File: src/rtl/mem_load_store_sequencer.sv
// Core load/store sequencer in front of the SRAM controller: issues one-cycle word
// strobes, waits for the matching ack (or a timeout) and returns extended load data.
module mem_load_store_sequencer #(
  parameter int MEM_ADDR_BITS = 14,
  parameter int ACK_TIMEOUT   = 15
) (
  input  logic                     clk,
  input  logic                     reset_n,
  input  logic                     i_sync_reset,
  input  logic                     i_req_valid,
  output logic                     o_req_ready,
  input  logic                     i_req_we,
  input  logic [2:0]               i_req_funct3,
  input  logic [31:0]              i_req_addr,
  input  logic [31:0]              i_req_wdata,
  output logic                     o_rsp_valid,
  output logic [31:0]              o_rsp_rdata,
  output logic                     o_rsp_error,
  output logic [MEM_ADDR_BITS-1:0] o_mem_addr,
  output logic                     o_mem_read_en,
  output logic [3:0]               o_mem_write_en,
  output logic [31:0]              o_mem_write_data,
  input  logic [31:0]              i_mem_read_data,
  input  logic                     i_mem_read_ack,
  input  logic                     i_mem_write_ack
);
  localparam int CW = $clog2(ACK_TIMEOUT + 1);

  typedef enum logic [2:0] {S_IDLE, S_ISSUE, S_WAIT_RD, S_WAIT_WR, S_RESP} state_t;

  state_t                   r_state, w_state_nxt;
  logic                     r_we;
  logic [2:0]               r_f3;
  logic [1:0]               r_off;
  logic [MEM_ADDR_BITS-1:0] r_mem_addr;
  logic [31:0]              r_wdata;
  logic [3:0]               r_lanes;
  logic [31:0]              r_rdata;
  logic                     r_err;
  logic [CW-1:0]            r_cnt;

  logic                     w_accept, w_illegal, w_misal, w_bad, w_timeout;
  logic [CW-1:0]            w_cnt_inc;
  logic [3:0]               w_lanes;
  logic [31:0]              w_wdata, w_ldata;
  logic [7:0]               w_byte;
  logic [15:0]              w_half;
  logic                     w_unused;

  assign w_unused  = ^i_req_addr[31:MEM_ADDR_BITS+2];
  assign w_accept  = i_req_valid && (r_state == S_IDLE);
  assign w_illegal = i_req_we ? (i_req_funct3 >= 3'd3)
                              : (i_req_funct3 == 3'd3 || i_req_funct3[2:1] == 2'b11);
  assign w_misal   = (i_req_funct3[1:0] == 2'd1 && i_req_addr[0]) ||
                     (i_req_funct3[1:0] == 2'd2 && i_req_addr[1:0] != 2'd0);
  assign w_bad     = w_illegal || w_misal;
  assign w_cnt_inc = r_cnt + 1'b1;
  assign w_timeout = (w_cnt_inc == CW'(ACK_TIMEOUT));

  // Byte-lane strobes and lane-replicated store data
  always_comb begin
    w_lanes = 4'b1111;
    w_wdata = i_req_wdata;
    case (i_req_funct3[1:0])
      2'd0: begin
        w_lanes = 4'b0001 << i_req_addr[1:0];
        w_wdata = {4{i_req_wdata[7:0]}};
      end
      2'd1: begin
        w_lanes = 4'b0011 << {i_req_addr[1], 1'b0};
        w_wdata = {2{i_req_wdata[15:0]}};
      end
      default: ;
    endcase
  end

  // Load lane select and extension
  always_comb begin
    case (r_off)
      2'd0:    w_byte = i_mem_read_data[7:0];
      2'd1:    w_byte = i_mem_read_data[15:8];
      2'd2:    w_byte = i_mem_read_data[23:16];
      default: w_byte = i_mem_read_data[31:24];
    endcase
    w_half = r_off[1] ? i_mem_read_data[31:16] : i_mem_read_data[15:0];
    case (r_f3)
      3'd0:    w_ldata = {{24{w_byte[7]}}, w_byte};
      3'd1:    w_ldata = {{16{w_half[15]}}, w_half};
      3'd4:    w_ldata = {24'd0, w_byte};
      3'd5:    w_ldata = {16'd0, w_half};
      default: w_ldata = i_mem_read_data;
    endcase
  end

  always_ff @(posedge clk or negedge reset_n) begin
    if (!reset_n)          r_state <= S_IDLE;
    else if (i_sync_reset) r_state <= S_IDLE;
    else                   r_state <= w_state_nxt;
  end

  always_comb begin
    w_state_nxt      = r_state;
    o_req_ready      = 1'b0;
    o_mem_read_en    = 1'b0;
    o_mem_write_en   = 4'd0;
    o_rsp_valid      = 1'b0;
    o_rsp_rdata      = 32'd0;
    o_rsp_error      = 1'b0;
    o_mem_addr       = r_mem_addr;
    o_mem_write_data = r_wdata;
    case (r_state)
      S_IDLE: begin
        o_req_ready = 1'b1;
        if (w_accept) w_state_nxt = w_bad ? S_RESP : S_ISSUE;
      end
      S_ISSUE: begin
        o_mem_read_en  = !r_we;
        o_mem_write_en = r_we ? r_lanes : 4'd0;
        w_state_nxt    = r_we ? S_WAIT_WR : S_WAIT_RD;
      end
      S_WAIT_RD: if (i_mem_read_ack || w_timeout) w_state_nxt = S_RESP;
      S_WAIT_WR: if (i_mem_write_ack || w_timeout) w_state_nxt = S_RESP;
      S_RESP: begin
        o_rsp_valid = 1'b1;
        o_rsp_rdata = r_rdata;
        o_rsp_error = r_err;
        w_state_nxt = S_IDLE;
      end
      default: w_state_nxt = S_IDLE;
    endcase
  end

  // Request latch, ack capture and timeout counting
  always_ff @(posedge clk or negedge reset_n) begin
    if (!reset_n) begin
      r_we <= 1'b0; r_f3 <= 3'd0; r_off <= 2'd0; r_mem_addr <= '0;
      r_wdata <= 32'd0; r_lanes <= 4'd0; r_rdata <= 32'd0; r_err <= 1'b0; r_cnt <= '0;
    end else if (i_sync_reset) begin
      r_we <= 1'b0; r_f3 <= 3'd0; r_off <= 2'd0; r_mem_addr <= '0;
      r_wdata <= 32'd0; r_lanes <= 4'd0; r_rdata <= 32'd0; r_err <= 1'b0; r_cnt <= '0;
    end else begin
      case (r_state)
        S_IDLE: if (w_accept) begin
          r_we       <= i_req_we;
          r_f3       <= i_req_funct3;
          r_off      <= i_req_addr[1:0];
          r_mem_addr <= i_req_addr[MEM_ADDR_BITS+1:2];
          r_wdata    <= w_wdata;
          r_lanes    <= w_lanes;
          r_rdata    <= 32'd0;
          r_err      <= w_bad;
          r_cnt      <= '0;
        end
        S_WAIT_RD: begin
          if (i_mem_read_ack) begin
            r_rdata <= w_ldata;
            r_cnt   <= '0;
          end else if (w_timeout) begin
            r_err <= 1'b1;
            r_cnt <= '0;
          end else begin
            r_cnt <= w_cnt_inc;
          end
        end
        S_WAIT_WR: begin
          if (i_mem_write_ack) begin
            r_cnt <= '0;
          end else if (w_timeout) begin
            r_err <= 1'b1;
            r_cnt <= '0;
          end else begin
            r_cnt <= w_cnt_inc;
          end
        end
        default: ;
      endcase
    end
  end
endmodule
File: config.mk
export PLATFORM = asap7
export DESIGN_NAME = mem_load_store_sequencer
export DESIGN_NICKNAME = d
export VERILOG_FILES = /design/src/rtl/mem_load_store_sequencer.sv
export SDC_FILE = /design/constraint.sdc
export NUM_CORES = 1
export LEC_CHECK = 0
export BUFFER_PORTS_ARGS = -buffer_cell BUFx2_ASAP7_75t_R
export CAP_MARGIN = 20
export CORE_UTILIZATION = 53
export CORNER = BC
export DETAILED_ROUTE_END_ITERATION = 10
export PLACE_DENSITY_LB_ADDON = 0.08
export SETUP_SLACK_MARGIN = 40.0
export SYNTH_ARGS = -nofsm -noshare
export SYNTH_HDL_FRONTEND = slang
export SYNTH_SLANG_ARGS = --single-unit
export TNS_END_PERCENT = 1
File: constraint.sdc
# times in ps, capacitances in fF
create_clock -name clk -period 240 [get_ports clk]
set_input_delay 24 -clock clk [delete_from_list [all_inputs] [get_ports clk]]
set_output_delay 24 -clock clk [all_outputs]
set_load 10 [all_outputs]
; ---- Word level (Yosys, flattened, before mapping)
; Cells that the tools add are included.
; W data, S select, Z words.
[totals]
romBits = 0
mem_count = 0
out_inout_bits = 86
latchBits = 0
ramBits = 0
inputBits = 106
ff_bits = 96
wordCells = 111
[classes]
n_mux = 54
eq_ne = 20
n_reduce_logical = 23
n_lt_le_gt_ge = 1
n_bitwise = 0
multipliers = 0
n_addsub = 1
n_div = 0
shift = 2
[op_table]
columns = operator, n
row1 = $mux W32, 7
row2 = $pmux W32 S2, 2
row3 = $pmux W32 S4, 1
row4 = $mux W14, 3
row5 = $mux W4, 10
row6 = $mux W3, 8
row7 = $pmux W8 S3, 1
row8 = $ne A3 B3 Y1 const B, 6
row9 = $mux W16, 1
row10 = $mux W1, 14
row11 = $pmux W3 S4, 1
row12 = $pmux W4 S3, 1
row13 = $eq A3 B2 Y1 const B, 3
row14 = $eq A3 B3 Y1 const B, 3
row15 = $pmux W4 S2, 1
row16 = $eq A2 B2 Y1 const B, 3
row17 = $eq A3 B1 Y1 const B, 2
row18 = $logic_not A3 Y1, 2
row19 = $mux W2, 3
row20 = $reduce_and A3 Y1, 2
row21 = $reduce_bool A2 Y1, 3
row22 = $logic_or A1 B1 Y1, 5
row23 = $add A4 B1 Y4 const B, 1
row24 = $eq A2 B1 Y1 const B, 2
row25 = 12 further kinds, 16

; ---- Longest topological paths before layout
[logic_depth]
ltp_word = 8
depth_mapped = 8
depth_no_buf = 5

; ---- Worst setup path before layout
; No wires, ideal clock.
[synth_timing]
kind = reg2out
start = reg r_state[1]
end = out o_rsp_rdata[0]
setup_slack_ps = 30.9
t_required_ps = 216.0
n_path_buf = 2
stages_incl_launch_ff = 6
t_arrival_ps = 185.1
cell_sequence = DFFASRHQNx1 INVx1 OR3x1 BUFx2 BUFx2 NOR2x1
[synth_via]
elab_chain_len = 2
[synth_lines]
columns = element, line_no
row1 = from (decl), 31  ; state_t r_state, w_state_nxt;
row2 = from (signal assigned), 98  ; else r_state <= w_state_nxt;
row3 = $eq A3 B3 Y1, 111  ; case (r_state)
row4 = $mux W32, 111
row5 = to (decl), 17  ; output logic [31:0] o_rsp_rdata,
; No other way between the ends.

; ---- Worst setup path after layout
[layout_timing]
start = reg r_state[0]
end = out o_rsp_rdata[26]
; Same word-level chain as after synthesis.

==> flow_summary.json <==
{
  "finalHoldViolCount": 1,
  "die_w_um": 14.47,
  "final_common_cell": "BUFx2",
  "drt_first_pass_iters": 4,
  "min-delay-path-class": "input port to asynchronous set/reset pin",
  "gr-usage-m4_pct": 3.301,
  "netlist_area_sq_um": 82.36,
  "num_vias": 6970,
  "post-route-min-period_ps": 238.2,
  "cts.sink_count": 96,
  "top_usage_layer": "M2",
  "maxSlewHeadroom_pct": 75.07,
  "ir_worst_vdd_mv": 3.914,
  "finalSetupViolCount": 0,
  "clockBufferDepth": 2,
  "vias_per_cell": 6.787,
  "slew_violations": 0,
  "fin_crit_sh_pct": 99.26,
  "totalWireLength_mm": 2.050,
  "ys_warn_count": 1,
  "ant_nets": 0,
  "grt_max_degree": 50,
  "drc": 0,
  "grt_setup_unrepaired": "true",
  "crit_fanout": 34,
  "global_route.usage.m2_pct": 25.73,
  "cts.clk_slew.worst_paths_ps": 22,
  "whs_ps": -1.341,
  "power_w": 0.001347,
  "place.detailed.hpwl_mm": 1.520,
  "skew_ps": 3.636,
  "syn_inst": 628,
  "fmax_mhz": 4198,
  "io_pins": 192,
  "leakage_nw": 58.71,
  "h-tree-depth": 3,
  "track_usage_pct": 11.85,
  "reg2reg_slack_ps": 21,
  "place_congestion": 0.5919,
  "grt_pass1_vias": 6739,
  "syn_to_final_growth_pct": 31.76,
  "avgSynthCellArea_sq_um": 0.1311,
  "clockRootBuffer": "BUFx4",
  "route.m4.wl_um": 242,
  "layout_common_cells": "182 x BUFx2, 97 x INVx1, 96 x DFFASRHQNx1, 96 x TIEHIx1, 94 x AO21x1",
  "place_area_sq_um": 99.74,
  "tritoncts": "done",
  "std_cell_rows": 45,
  "m3_length_mm": 1.022,
  "antenna_cells": 0,
  "grtUsagem3_pct": 24.23,
  "worstSetupEndpointType": "output port",
  "criticalPathCategory": "register to output port",
  "cp_data_required_time_ps": 216,
  "powerDensity_nw_per_um2": 12420,
  "final_cell_area_sq_um": 108.5,
  "worstPathArrival_ps": 214,
  "worstMarginPinSlew_ps": 79.78,
  "grt_overflow": 0,
  "synth-seq-cells": 96,
  "avgRoutedWirePerCell_um": 1.996,
  "grt_pass1_wl_mm": 3.215,
  "core_sq_um": 150.9,
  "ys.flop_type": "DFFASRHQNx1",
  "drtIter0Drc": 153,
  "violations": "hold timing",
  "portBuffers": 175,
  "ys_types": 32,
  "start_util_pct": 54.58,
  "cap_viol_max_count": 0,
  "outcome": "finished, violations left",
  "fin_nets": 1038,
  "drt-m2-wl_um": 674,
  "drive_gt1_share_pct": 41.30,
  "startpoint_type": "register",
  "dieArea_sq_um": 209.2,
  "fp.dieH_um": 14.47,
  "yosysSeqAreaShare_pct": 44.18,
  "clock_latency_ps": 50,
  "cts_buffers": 9,
  "synthArstFlopShare_pct": 100.0
}
==> flip-flops by register name, indices dropped and copies added, names as in the netlist <==
| name | flops |
|---|---|
| o_mem_write_data | 32 |
| r_rdata | 32 |
| o_mem_addr | 14 |
| r_cnt | 4 |
| r_lanes | 4 |
| r_f3 | 3 |
| r_state | 3 |
| r_off | 2 |
| r_err | 1 |
| r_we | 1 |
==> repair_timing <==
item                                   CTS  global route
resized for setup                       43            72
setup endpoints to repair               93           124
setup buffers                            6             1
pin swaps                                0            26
hold buffers                            45             1
endpoints found under the hold margin   66             1
==> synthesized netlist by cell type, types with 4 or more instances <==
master	number	area, sq um
AND4x1	4	0.4082
BUFx2	34	2.479
BUFx3	9	0.7873
OR2x2	18	1.575
AOI21x1	11	1.283
BUFx6f	4	0.5832
OA211x2	18	2.100
AO21x1	94	8.223
AO221x2	10	1.604
OR4x1	6	0.6124
AND3x1	44	3.849
AO221x1	9	1.312
DFFASRHQNx1	96	36.39
OA21x2	35	3.572
NOR2x1	54	4.724
INVx1	98	4.287
AND2x2	32	2.799
AO22x1	12	1.575
AO32x1	7	0.8165
OR3x1	16	1.400
==> where the power goes <==
part           internal, W  switching (W)  total [W]
sequential        0.000428      0.0000227   0.000451
clock             0.000138       0.000218   0.000356
combinational     0.000210       0.000331   0.000541
==> worst max-delay path: stages (launching register included) <==
cell and delay, ps:
DFFASRHQNx1 46, INVx1 12, OR3x1 24, BUFx10 21, NOR2x1 18, BUFx6f 19
==> cell families after synthesis <==
kind of cell | share of synthesized area, %
buffers and inverters | 10.16
AND/OR/NAND/NOR | 19.51
flip-flops | 44.18
XOR/XNOR | 0.4072
AO/OA/AOI/OAI | 25.69
other | 0.05311
==> cell type report <==
cell class                      count  area, sq um
Multi-Input combinational cell    383        37.97
Tap cell                           90        2.624
Inverter                          100        4.418
Clock buffer                       11        1.225
Sequential cell                    96        36.39
Timing Repair Buffer              246        21.04
Tie cell                           96        4.199
Clock inverter                      5       0.6561
Fill cell                         827        42.38
==> path summary, 6_finish.rpt <==
kind	startpoint	end	depth (start not counted)
setup reg to reg	r_state[1]$_DFFE_PN0P_	r_cnt[3]$_DFFE_PN0P_	7
hold / removal	reset_n	r_we$_DFFE_PN0P_	3
setup / recovery	r_state[0]$_DFFE_PN0P_	o_rsp_rdata[26]	5
min in group clk	i_mem_read_data[16]	r_rdata[16]$_DFFE_PN0P_	3
hold reg to reg	r_err$_DFFE_PN0P_	r_err$_DFFE_PN0P_	1
max in group asynchronous	reset_n	o_mem_write_data[11]$_DFFE_PN0P_	3
==> stage by stage <==
step / std cells / hold WS, ps / utilization, % / worst slack [ps] / setup TNS (ps)
after detailed placement: 958 / 37.42 / 66.10 / 26.10 / 0
after floorplan: 723 / 7.097 / - / 30.90 / 0
after CTS: 1025 / 0.9501 / 70.50 / 11.23 / 0
after global routing: 1027 / 0.3084 / 71.91 / -3.524 / -48.33
after global placement: 958 / 39.50 / 66.10 / 29.91 / 0
final: 1027 / -1.341 / 71.91 / 1.774 / 0
==> routing by layer <==
metal	vias to the layer above	part of all wire, %
M5	0	5.4
M2	3713	33
M7	-	0
M3	539	50
M4	104	12
M1	2614	-
M6	0	0
Power figures use the tool's default switching activity.
